===== config.mk =====
export PLATFORM = asap7
export DESIGN_NAME = pe_array_loader
export DESIGN_NICKNAME = d
export VERILOG_FILES = /design/src/rtl/pe_array_loader.sv
export SDC_FILE = /design/constraint.sdc
export NUM_CORES = 1
export LEC_CHECK = 0
export BUFFER_PORTS_ARGS = -buffer_cell BUFx2_ASAP7_75t_R
export CAP_MARGIN = 10
export CORE_MARGIN = 1.2
export CORE_UTILIZATION = 45
export CORNER = BC
export DETAILED_ROUTE_END_ITERATION = 7
export PLACE_DENSITY = 0.68
export SETUP_SLACK_MARGIN = 2.0
export SYNTH_ARGS = -nofsm -noshare
export SYNTH_HDL_FRONTEND = slang
export SYNTH_SLANG_ARGS = --single-unit
export TNS_END_PERCENT = 10

===== constraint.sdc =====
# times in ps, capacitances in fF
create_clock -name clk -period 252 [get_ports clk]
set_clock_uncertainty 15 [all_clocks]
set_input_delay 12.6 -clock clk [delete_from_list [all_inputs] [get_ports clk]]
set_output_delay 12.6 -clock clk [all_outputs]
set_load 1 [all_outputs]

===== src/rtl/pe_array_loader.sv =====
// pe_array_loader: sequences one host word stream onto the PE array instruction chain, then its data-load chain
module pe_array_loader #(
    parameter int NUM_PE     = 8,
    parameter int DATA_WIDTH = 16,
    parameter int INST_WIDTH = 32,
    parameter int INST_DEPTH = 8,
    parameter int DATA_DEPTH = 16
) (
    input  logic                              clk,
    input  logic                              rst,
    input  logic                              start,
    input  logic [$clog2(INST_DEPTH+1)-1:0]   n_inst,
    input  logic [$clog2(DATA_DEPTH+1)-1:0]   n_data,
    input  logic                              abort,
    input  logic                              s_valid,
    output logic                              s_ready,
    input  logic [INST_WIDTH-1:0]             s_data,
    output logic                              inst_v,
    output logic [INST_WIDTH-1:0]             inst_in,
    output logic                              din_v,
    output logic [2*DATA_WIDTH-1:0]           din_ld,
    output logic                              busy,
    output logic                              done,
    output logic                              aborted
);
    localparam int NIW = $clog2(INST_DEPTH+1);
    localparam int NDW = $clog2(DATA_DEPTH+1);
    localparam int CW  = $clog2(NUM_PE*(INST_DEPTH > DATA_DEPTH ? INST_DEPTH : DATA_DEPTH)+1);
    typedef enum logic [1:0] {IDLE, LOAD_INST, LOAD_DATA, DONE} state_t;
    state_t          state;
    logic [NIW-1:0]  ni, ni_c;
    logic [NDW-1:0]  nd, nd_c;
    logic [CW-1:0]   cnt, cnt_inc, inst_tgt, data_tgt;
    assign ni_c     = (n_inst > NIW'(INST_DEPTH)) ? NIW'(INST_DEPTH) : n_inst;
    assign nd_c     = (n_data > NDW'(DATA_DEPTH)) ? NDW'(DATA_DEPTH) : n_data;
    assign inst_tgt = CW'(NUM_PE) * CW'(ni);
    assign data_tgt = CW'(NUM_PE) * CW'(nd);
    assign cnt_inc  = cnt + CW'(1);
    assign s_ready  = (state == LOAD_INST) || (state == LOAD_DATA);
    assign busy     = state != IDLE;
    assign done     = state == DONE;
    // abort wins over a same-cycle accept: the offered word is dropped
    always_ff @(posedge clk or negedge rst) begin
        if (!rst) begin
            state   <= IDLE;
            ni      <= '0;
            nd      <= '0;
            cnt     <= '0;
            inst_v  <= 1'b0;
            inst_in <= '0;
            din_v   <= 1'b0;
            din_ld  <= '0;
            aborted <= 1'b0;
        end else begin
            inst_v  <= 1'b0;
            din_v   <= 1'b0;
            aborted <= 1'b0;
            case (state)
                IDLE: if (start) begin
                    ni    <= ni_c;
                    nd    <= nd_c;
                    cnt   <= '0;
                    state <= (ni_c != '0) ? LOAD_INST : (nd_c != '0) ? LOAD_DATA : DONE;
                end
                LOAD_INST: if (abort) begin
                    state   <= IDLE;
                    aborted <= 1'b1;
                end else if (s_valid) begin
                    inst_v  <= 1'b1;
                    inst_in <= s_data;
                    cnt     <= (cnt_inc == inst_tgt) ? '0 : cnt_inc;
                    if (cnt_inc == inst_tgt)
                        state <= (nd != '0) ? LOAD_DATA : DONE;
                end
                LOAD_DATA: if (abort) begin
                    state   <= IDLE;
                    aborted <= 1'b1;
                end else if (s_valid) begin
                    din_v  <= 1'b1;
                    din_ld <= s_data[2*DATA_WIDTH-1:0];
                    cnt    <= (cnt_inc == data_tgt) ? '0 : cnt_inc;
                    if (cnt_inc == data_tgt)
                        state <= DONE;
                end
                default: state <= IDLE;
            endcase
        end
    end
endmodule


==> summary.txt, run 1 <==
Finish
  • Filler cell count: 711
  • Area grow syn2layout: 45.3%
  • Core Util, Final: 66.8%
  • Register area: 32.6 µm²
  • Fraction of layout cells with a size suffix above 1: 44.5%
  • Ant diodes: 0
  • Area of the multi-input gates: 23.3 µm²
  • Fin nets: 865

Run
  • Max-cap violations: 0

Hold path
  • Hold Path Class: input pin to async pin

Synth
  • Biggest area consumer among synthesized cells: DFFASRHQNx1
  • Synth Instances: 443
  • Synth Flop Type: DFFASRHQNx1
  • Synth Register Bits: 86
  • Synth top cells by count: 91 x INVx1, 86 x DFFASRHQNx1, 79 x AO21x1
  • Distinct cells, synth: 36
  • Seq/Total Area, Yosys: 52.1%
  • Synth Cell Area: 62.5 µm²
  • Syn Area/Cell: 0.141 µm²
  • Area share of the largest cell type after synthesis: 52.1%
  • YS warnings: 1
  • Top-count cell post-synth: INVx1
  • Top post-synthesis cells by area: DFFASRHQNx1 52%, AO21x1 11%, NOR2x1 6.4%, INVx1 6.4%, AND3x1 5.7%
  • Ys async rst share: 100%

Setup path
  • WP depth: 8
  • Slowest CP cell: OR5x1
  • WP data arrival: 274 ps
  • Startpoint types: flip-flop
  • Buffers plus inverters on the worst setup path: 1
  • Crit path largest cell delay: 47 ps
  • Reg2Reg Depth: 8
  • Setup crit end kind: flip-flop
  • Crit path max-delay family: compound AO/OA/AOI/OAI gates
  • CP max FO: 6
  • CP cell instances: OR5x1 > BUFx6f > NAND2x1 > AOI221x1 > NOR2x1 > OA31x2 > OA21x2 > AO221x2
  • WS Path Type: flip-flop to flip-flop
  • Worst EP required: 272 ps

Die
  • Starting density of the core: 46.0%
  • Ports: 116
  • Chip Height: 14.2 µm
  • Core area: 136 µm²
  • Die W: 14.2 µm
  • Rows: 43
  • Die area: 201 µm²

Timing
  • Slew HR: 67.7%
  • Endpoints failing setup: 3
  • Max frequency: 3930 MHz
  • Final Hold Viols: 0
  • Max Transition Viols Final: 0
  • Final period util: 101%
  • Worst setup margin: -2.35 ps
  • Least-Margin Pin Slew: 103 ps
  • RSZ-0062 raised after global routing: yes
  • Period minus WS final: 254 ps

Pwr
  • NetSw: 0.919 mW
  • Comb pwr share: 51.8%
  • Reg power frac: 36.2%
  • Pleak: 43.0 nW
  • Clock power frac: 12.0%
  • Max VDD drop: 0.00971 V
  • Internal: 1.77 mW
  • Net Sw Frac: 34.2%
  • Pwr dens: 29,600 nW/µm²

CTS
  • CTS tree: done
  • Clk sinks: 86
  • Root buffer cell: BUFx4
  • Htree depth: 3
  • CTS buffer count: 9
  • Resized Gates After CTS: 0
  • Reg clk slew, reported paths: 18 ps
  • Skew-Pair Late Insertion Delay: 49 ps
  • Maximum buffer depth of the clock tree: 2

Route
  • TritonRoute pass-1 iters: 4
  • DRC Markers: 0
  • Final wirelength: 1.49 mm
  • Wire per inst: 1.64 µm
  • Via/cell ratio: 5.85
  • Routed Antenna Nets: 0
  • Starting DRT DRC Count: 94
  • Vias after detailed routing: 5,325

Placement
  • DPL Wire Length: 962 µm
  • IO buf count: 115
  • Dpl ws: -3.38 ps
  • RePlAce Congestion: 0.552

GRT
  • Global-route wire length before repair: 2.34 mm
  • Global Route Usage Sum: 9.05%
  • Total gr overflow: 0
  • Number of global-route vias before repair: 5,110
  • Largest net degree at the start of global routing: 66

Outcome
  • Failing checks: negative setup slack
  • Outcome: complete, but fails checks
-- state kept, by name, indices dropped and copies added, names as in the netlist --
name / flops
inst_in: 32
aborted: 1
cnt: 8
state: 2
din_ld: 32
nd: 5
din_v: 1
inst_v: 1
ni: 4
-- cells by family after synthesis --
logic type / Yosys count / synth area share (%)
xor gates and xnor gates: 14 / 3.66
other: 1 / 0.0700
buffers and inverters: 120 / 10.4
DFF: 86 / 52.1
and+or+nand+nor: 124 / 18.0
AOI/OAI and AO/OA: 98 / 15.7
-- final cells by class --
cell class	count	share of cell area (%)
sequential	86	35.9
clock inverter	2	0.193
timing repair buffer	308	25.2
tie	86	4.14
clock buffer	14	1.70
tap	86	2.76
multi-input combinational	236	25.7
inverter	92	4.45
-- repair_timing --
action	CTS	global route
pin swaps	8	4
hold endpoints to repair	98	45
setup buffers	1	0
hold buffers	151	25
endpoints found under the setup margin	3	8
-- stage by stage --
step	hold WS (ps)	setup TNS [ps]	power (mW)	instance area [µm²]	instances
final	2.25	-6.40	2.69	90.8	910
after global routing	0.793	-27.2	2.79	90.8	910
after CTS	-30.6	-5.72	2.68	89.0	885
after detailed placement	9.46	-9.68	2.19	76.2	717
after global placement	9.43	-3.43	2.17	76.2	717
after floorplan	-19.3	-22.3	1.85	66.2	528
-- tightest hold or removal path, stage by stage --
cell	delay [ps]
BUFx2	10
BUFx2	11
BUFx2	11
BUFx2	15
BUFx6f	28
-- placed cells by master (no fill, tap or decap), types with 4 or more instances in the layout --
master | netlist | routed
NAND2x1 | 4 | 4
BUFx2 | 20 | 294
XNOR2x2 | 7 | 7
INVx1 | 91 | 91
OA21x2 | 4 | 4
BUFx3 | 1 | 14
NOR2x1 | 46 | 46
AND3x1 | 41 | 41
XOR2x2 | 4 | 4
TIEHIx1 | 1 | 86
OR4x1 | 4 | 4
BUFx4 | 1 | 9
AND2x2 | 12 | 12
DFFASRHQNx1 | 86 | 86
OR3x1 | 5 | 5
AO21x1 | 79 | 79
-- worst paths after layout --
path                                         from                endpoint  slack, ps
hold reg to reg            din_ld[17]$_DFFE_PN0P_  din_ld[17]$_DFFE_PN0P_         33
max in group asynchronous                     rst       ni[1]$_DFFE_PN0P_        191
min in group clk                            start       nd[2]$_DFFE_PN0P_          2
hold / removal                                rst  inst_in[6]$_DFFE_PN0P_          2
setup reg to reg               cnt[0]$_DFFE_PN0P_      cnt[4]$_DFFE_PN0P_         -2
setup / recovery               cnt[0]$_DFFE_PN0P_      cnt[4]$_DFFE_PN0P_         -2
-- power by group through the flow --
stage	logic (mW)	clock network [mW]	registers, mW
global placement	1.19	0	0.984
finish	1.39	0.323	0.972
detailed placement	1.20	0	0.987
floorplan	0.877	0	0.969
CTS	1.38	0.328	0.973
global route	1.46	0.342	0.986
-- per-layer routing --
layer | vias up | global-route usage [%] | wire, µm
M3 | 336 | 19.4 | 769
M7 | - | 0 | 0
M2 | 2839 | 19.4 | 510
M5 | 0 | 3.17 | 64
M1 | 2062 | - | -
M6 | 0 | 0 | 0
M4 | 88 | 2.20 | 145
Power figures use the tool's default switching activity.
==> inputs of run 2 (changes only) <==
MAX_ROUTING_LAYER = M5   (was default)
==> run 2 against run 1 <==
- the run still ends with negative setup slack unresolved
- cell area up 0.40%
- combinational power about the same
- worst setup slack worse by 0.29 ps
- sequential share of layout area down 0.14 points
- register-to-register slack about the same
==> summary.txt, run 2 (synthesis results as in run 1) <==
Outcome
  • Outcome: complete, but fails checks
  • Failing checks: negative setup slack

Finish
  • Post-route cell area: 91.2 µm²
  • Fin nets: 868
  • Non-Filler Instances: 913
  • Highest-count cells in the layout ignoring fill and taps: 296 x BUFx2, 91 x INVx1, 86 x DFFASRHQNx1, 86 x TIEHIx1, 79 x AO21x1
  • Area grow syn2layout: 45.9%
  • Ant diodes: 0
  • Fraction of layout cells with a size suffix above 1: 44.7%
  • Commonest non-fill, non-tap cell in the layout: BUFx2
  • Top flop regs: din_ld x32, inst_in x32, cnt x8

GRT
  • Global Route Usage Sum: 11.6%
  • Number of global-route vias before repair: 5,109
  • Global-route wire length before repair: 2.34 mm
  • Total gr overflow: 0
  • Largest net degree at the start of global routing: 66

Timing
  • Least-Margin Pin Slew: 120 ps
  • Max frequency: 3930 MHz
  • Final Hold Viols: 0
  • Endpoints failing setup: 3
  • Period minus WS final: 255 ps
  • Slew HR: 62.5%
  • Worst setup margin: -2.64 ps
  • Final setup TNS: -7.55 ps
  • RSZ-0062 raised after global routing: yes
  • Final period util: 101%
  • WHS: 2.87 ps
  • Max Transition Viols Final: 0

Route
  • Final wirelength: 1.49 mm
  • TritonRoute pass-1 iters: 4
  • Routed M3 length: 761 µm
  • Wire per inst: 1.63 µm
  • Vias after detailed routing: 5,224
  • Routed Antenna Nets: 0
  • Starting DRT DRC Count: 111
  • DRC Markers: 0
  • M4 wire length: 152 µm
  • M2 WL: 505 µm
  • Via/cell ratio: 5.72

Setup path
  • Setup crit end kind: flip-flop
  • CP max FO: 6
  • Startpoint types: flip-flop
  • Crit path max-delay family: compound AO/OA/AOI/OAI gates
  • Worst EP required: 272 ps
  • CP cell instances: OR5x1 > BUFx6f > XNOR2x1 > AOI221x1 > NOR2x1 > OA31x2 > OA21x2 > AO221x2
  • Buffers plus inverters on the worst setup path: 1
  • WS Path Type: flip-flop to flip-flop
  • WP data arrival: 275 ps
  • Crit path largest cell delay: 47 ps
  • Slowest CP cell: OR5x1

CTS
  • Skew-Pair Late Insertion Delay: 48 ps
  • Root buffer cell: BUFx4
  • CTS buffer count: 9
  • Maximum buffer depth of the clock tree: 2
  • Reg clk slew, reported paths: 19 ps
  • Clk sinks: 86
  • Htree depth: 3
  • CTS tree: done

Placement
  • RePlAce Congestion: 0.581
  • Cells after DPL: 718
  • IO buf count: 115
  • Dpl ws: -3.80 ps
  • Area of placed instances: 76.4 µm²
  • DPL Wire Length: 968 µm

Die
  • Die W: 14.2 µm
  • Rows: 43
  • Die area: 201 µm²
  • Ports: 116
  • Core area: 136 µm²
  • Chip Height: 14.2 µm
  • Starting density of the core: 46.0%

Pwr
  • Pwr dens: 29,600 nW/µm²
  • Max VDD drop: 0.0107 V
  • Pleak: 43.3 nW

Hold path
  • Hold Path Class: input pin to flip-flop

Run
  • Max-cap violations: 0
-- run 2: cell count changes in the layout (fill, tap and decap cells not counted), sizes merged --
cell,previous run,this run
BUF,322,325
-- run 2: final cells by class --
class / count / area (µm²)
Sequential cell: 86 / 32.6
Clock inverter: 2 / 0.160
Clock buffer: 14 / 1.60
Multi-Input combinational cell: 236 / 23.3
Fill cell: 674 / 44.8
Timing Repair Buffer: 311 / 23.2
Inverter: 92 / 4.04
Tap cell: 86 / 2.51
Tie cell: 86 / 3.76
-- run 2: power by group --
group / internal (mW) / total [mW] / switching (mW) / leakage [nW]
clock: 0.158 / 0.333 / 0.175 / 1.39
combinational: 0.784 / 1.39 / 0.606 / 32.3
sequential: 0.834 / 0.971 / 0.137 / 9.67
total: 1.78 / 2.70 / 0.918 / 43.3
-- run 2: metrics by stage --
stage / util [%] / total power, mW
2_1_floorplan: - / 1.85
3_3_place_gp: 56.1 / 2.17
3_5_place_dp: 56.1 / 2.18
4_1_cts: 65.4 / 2.68
5_1_grt: 67.0 / 2.79
6_report: 67.0 / 2.70
-- run 2: routing by layer --
layer  part of all wire [%]  global-route usage (%)  vias up
M1                        -                       -     2069
M2                       34                    19.2     2762
M3                       51                    19.0      324
M4                       10                    2.58       69
M5                      4.6                    2.69        0
M6                        0                       -        0
M7                        0                       -        -
-- run 2: final timing paths --
path	from	end	slack [ps]	cells past startpoint
setup / recovery	cnt[3]$_DFFE_PN0P_	cnt[4]$_DFFE_PN0P_	-3	8
hold / removal	start	nd[3]$_DFFE_PN0P_	3	5
setup reg to reg	cnt[3]$_DFFE_PN0P_	cnt[4]$_DFFE_PN0P_	-3	8
hold reg to reg	din_ld[2]$_DFFE_PN0P_	din_ld[2]$_DFFE_PN0P_	33	2
max in group asynchronous	rst	inst_in[5]$_DFFE_PN0P_	161	6
min in group asynchronous	rst	inst_in[14]$_DFFE_PN0P_	10	6
-- run 2: worst min-delay path: cells and delay by family --
family,cells,cell delay [ps]
and+or+nand+nor,1,13
AOI/OAI and AO/OA,1,17
buffers and inverters,3,37
-- run 2: repair_timing --
action	CTS	global route
pin swaps	8	0
endpoints found under the hold margin	113	79
hold buffers	148	30
resized for setup	0	1
setup endpoints to repair	4	8
cloned	0	0
setup buffers	1	0
==> inputs of run 3 (changes only) <==
ABC_AREA = 1   (was default)
==> run 3 against run 2 <==
- the flow now finishes without violations
- core utilization is 1.4 points higher
- wire length rose by 2.7%
- flip-flop and latch count did not move
- sequential share of layout area fell by 1.0 points
- critical endpoint is now cnt[1]$_DFFE_PN0P_
- largest power group unchanged
- highest routed layer unchanged
==> summary.txt, run 3 <==
Placement
  • IO buf count: 115
  • RePlAce Congestion: 0.609
  • DPL Wire Length: 983 µm
  • Dpl ws: 4.07 ps
  • Area of placed instances: 78.4 µm²

Setup path
  • CP max FO: 7
  • Worst reg-to-reg setup slack: 2 ps
  • Worst EP required: 271 ps
  • WP data arrival: 269 ps
  • Setup crit end kind: flip-flop
  • Startpoint types: flip-flop
  • WS Path Type: flip-flop to flip-flop

Finish
  • Area grow syn2layout: 48.2%
  • Core Util, Final: 68.4%
  • Post-route cell area: 93.9 µm²
  • Filler cell count: 713
  • Commonest non-fill, non-tap cell in the layout: BUFx2
  • Ant diodes: 0
  • Top flop regs: din_ld x32, inst_in x32, cnt x8
  • Register area: 32.6 µm²
  • Area of the multi-input gates: 24.8 µm²
  • Fin nets: 894
  • Highest-count cells in the layout ignoring fill and taps: 292 x BUFx2, 98 x INVx1, 86 x DFFASRHQNx1, 86 x TIEHIx1, 70 x AO21x1
  • Fraction of layout cells with a size suffix above 1: 42.4%

Synth
  • Top-count cell post-synth: INVx1
  • Synth Cell Area: 63.4 µm²
  • Synth Flop Type: DFFASRHQNx1
  • Distinct cells, synth: 26
  • Synth top cells by count: 98 x INVx1, 86 x DFFASRHQNx1, 70 x AO21x1
  • Synth Register Bits: 86
  • Biggest area consumer among synthesized cells: DFFASRHQNx1
  • Top post-synthesis cells by area: DFFASRHQNx1 51%, AO21x1 9.7%, INVx1 6.8%, NOR2x1 6.8%, AND3x1 5.1%
  • Area share of the largest cell type after synthesis: 51.4%
  • Ys async rst share: 100%
  • Synth Instances: 456
  • Seq/Total Area, Yosys: 51.4%
  • YS warnings: 1
  • Syn Area/Cell: 0.139 µm²

Timing
  • WHS: 3.07 ps
  • Period minus WS final: 250 ps
  • RSZ-0062 raised after global routing: yes
  • Worst setup margin: 2.12 ps
  • Final Hold Viols: 0
  • Least-Margin Pin Slew: 134 ps
  • Slew HR: 58.2%
  • Max Transition Viols Final: 0
  • Endpoints failing setup: 0
  • Final period util: 99.2%
  • Max frequency: 4000 MHz
  • Final setup TNS: 0 ps

Route
  • Routed Antenna Nets: 0
  • Wire per inst: 1.63 µm
  • DRC Markers: 0
  • Routed M3 length: 774 µm
  • Via/cell ratio: 5.75
  • Starting DRT DRC Count: 116
  • Max Used Layer: M5
  • M2 WL: 567 µm
  • TritonRoute pass-1 iters: 3
  • Vias after detailed routing: 5,397
  • Final wirelength: 1.53 mm
  • M4 wire length: 133 µm

Pwr
  • Internal: 1.71 mW
  • Clock power frac: 12.9%
  • Max VDD drop: 0.00922 V
  • Comb pwr share: 50.8%
  • Net Sw Frac: 35.9%
  • Reg power frac: 36.3%
  • Pwr dens: 28,300 nW/µm²
  • Pleak: 44.5 nW
  • NetSw: 0.955 mW

CTS
  • CTS buffer count: 9
  • Htree depth: 3
  • CTS tree: done
  • Maximum buffer depth of the clock tree: 2
  • Reg clk slew, reported paths: 19 ps
  • Skew-Pair Late Insertion Delay: 48 ps
  • Clk sinks: 86
  • Root buffer cell: BUFx4

Die
  • Rows: 43
  • Core area: 137 µm²
  • Ports: 116
  • Starting density of the core: 46.2%
  • Die W: 14.3 µm
  • Die area: 204 µm²
  • Chip Height: 14.3 µm

Run
  • Max-cap violations: 0

GRT
  • Largest net degree at the start of global routing: 67
  • Number of global-route vias before repair: 5,244
  • Global-route wire length before repair: 2.47 mm
  • Global Route Usage Sum: 11.9%
  • Total gr overflow: 0

Hold path
  • Hold Path Class: input pin to flip-flop

Outcome
  • Outcome: finished, final reports clean
run 3: cells by family after synthesis:
kind of cell    count (synthesis)  share of synthesized area, %
simple gates                  129                          19.6
buf+inv                       122                          9.45
compound gates                107                          16.7
flops                          86                          51.4
xor+xnor                       11                          2.81
other cells                     1                        0.0690
run 3: power by group through the flow:
stage | combinational, mW | sequential [mW] | clock (mW)
floorplan | 0.784 | 0.972 | 0
global placement | 1.14 | 0.980 | 0
detailed placement | 1.14 | 0.983 | 0
CTS | 1.34 | 0.967 | 0.347
global route | 1.42 | 0.979 | 0.363
finish | 1.35 | 0.967 | 0.343
run 3: final timing paths:
path / startpoint / to / cells past startpoint
worst max register to register: cnt[0]$_DFFE_PN0P_ / cnt[1]$_DFFE_PN0P_ / 11
min in group asynchronous: rst / din_ld[4]$_DFFE_PN0P_ / 6
worst min-delay path: n_inst[3] / state[1]$_DFFE_PN0P_ / 6
max in group asynchronous: rst / din_ld[19]$_DFFE_PN0P_ / 5
worst min register to register: din_ld[20]$_DFFE_PN0P_ / din_ld[20]$_DFFE_PN0P_ / 2
worst max-delay path: cnt[0]$_DFFE_PN0P_ / cnt[1]$_DFFE_PN0P_ / 11
run 3: area by class of cell:
| type | count | share of cell area [%] |
|---|---|---|
| clock buffer | 13 | 1.68 |
| timing repair buffer | 316 | 25.2 |
| inverter | 102 | 4.81 |
| multi-input combinational | 247 | 26.4 |
| tap | 86 | 2.67 |
| sequential | 86 | 34.7 |
| tie | 86 | 4.00 |
| clock inverter | 3 | 0.528 |
run 3: worst max-delay path, stage by stage (launching register included):
cell,delay (ps)
DFFASRHQNx1,51
NOR2x2,16
NAND2x2,23
NOR2x1,17
INVx2,10
NAND2x2,9
XOR2x2,22
NAND2x2,11
INVx2,8
AOI21x1,14
NOR2x2,20
AOI21x1,13
run 3: metal layers:
| metal | global-route usage [%] | vias to the layer above |
|---|---|---|
| M1 | - | 2114 |
| M2 | 20.4 | 2879 |
| M3 | 19.0 | 339 |
| M4 | 2.04 | 65 |
| M5 | 2.94 | 0 |
| M6 | - | 0 |
| M7 | - | - |
run 3: stage by stage:
| stage | cells | total power, mW |
|---|---|---|
| 2_1_floorplan | 541 | 1.76 |
| 5_1_grt | 939 | 2.77 |
| 3_3_place_gp | 740 | 2.12 |
| 3_5_place_dp | 740 | 2.12 |
| 4_1_cts | 914 | 2.65 |
| 6_report | 939 | 2.66 |
run 3: what timing repair did:
item / in CTS / in global routing
pin swaps: 4 / 10
hold buffers: 153 / 23
setup buffers: 5 / 2
endpoints found under the hold margin: 115 / 63
endpoints found under the setup margin: 7 / 8
gates resized for setup: 0 / 1
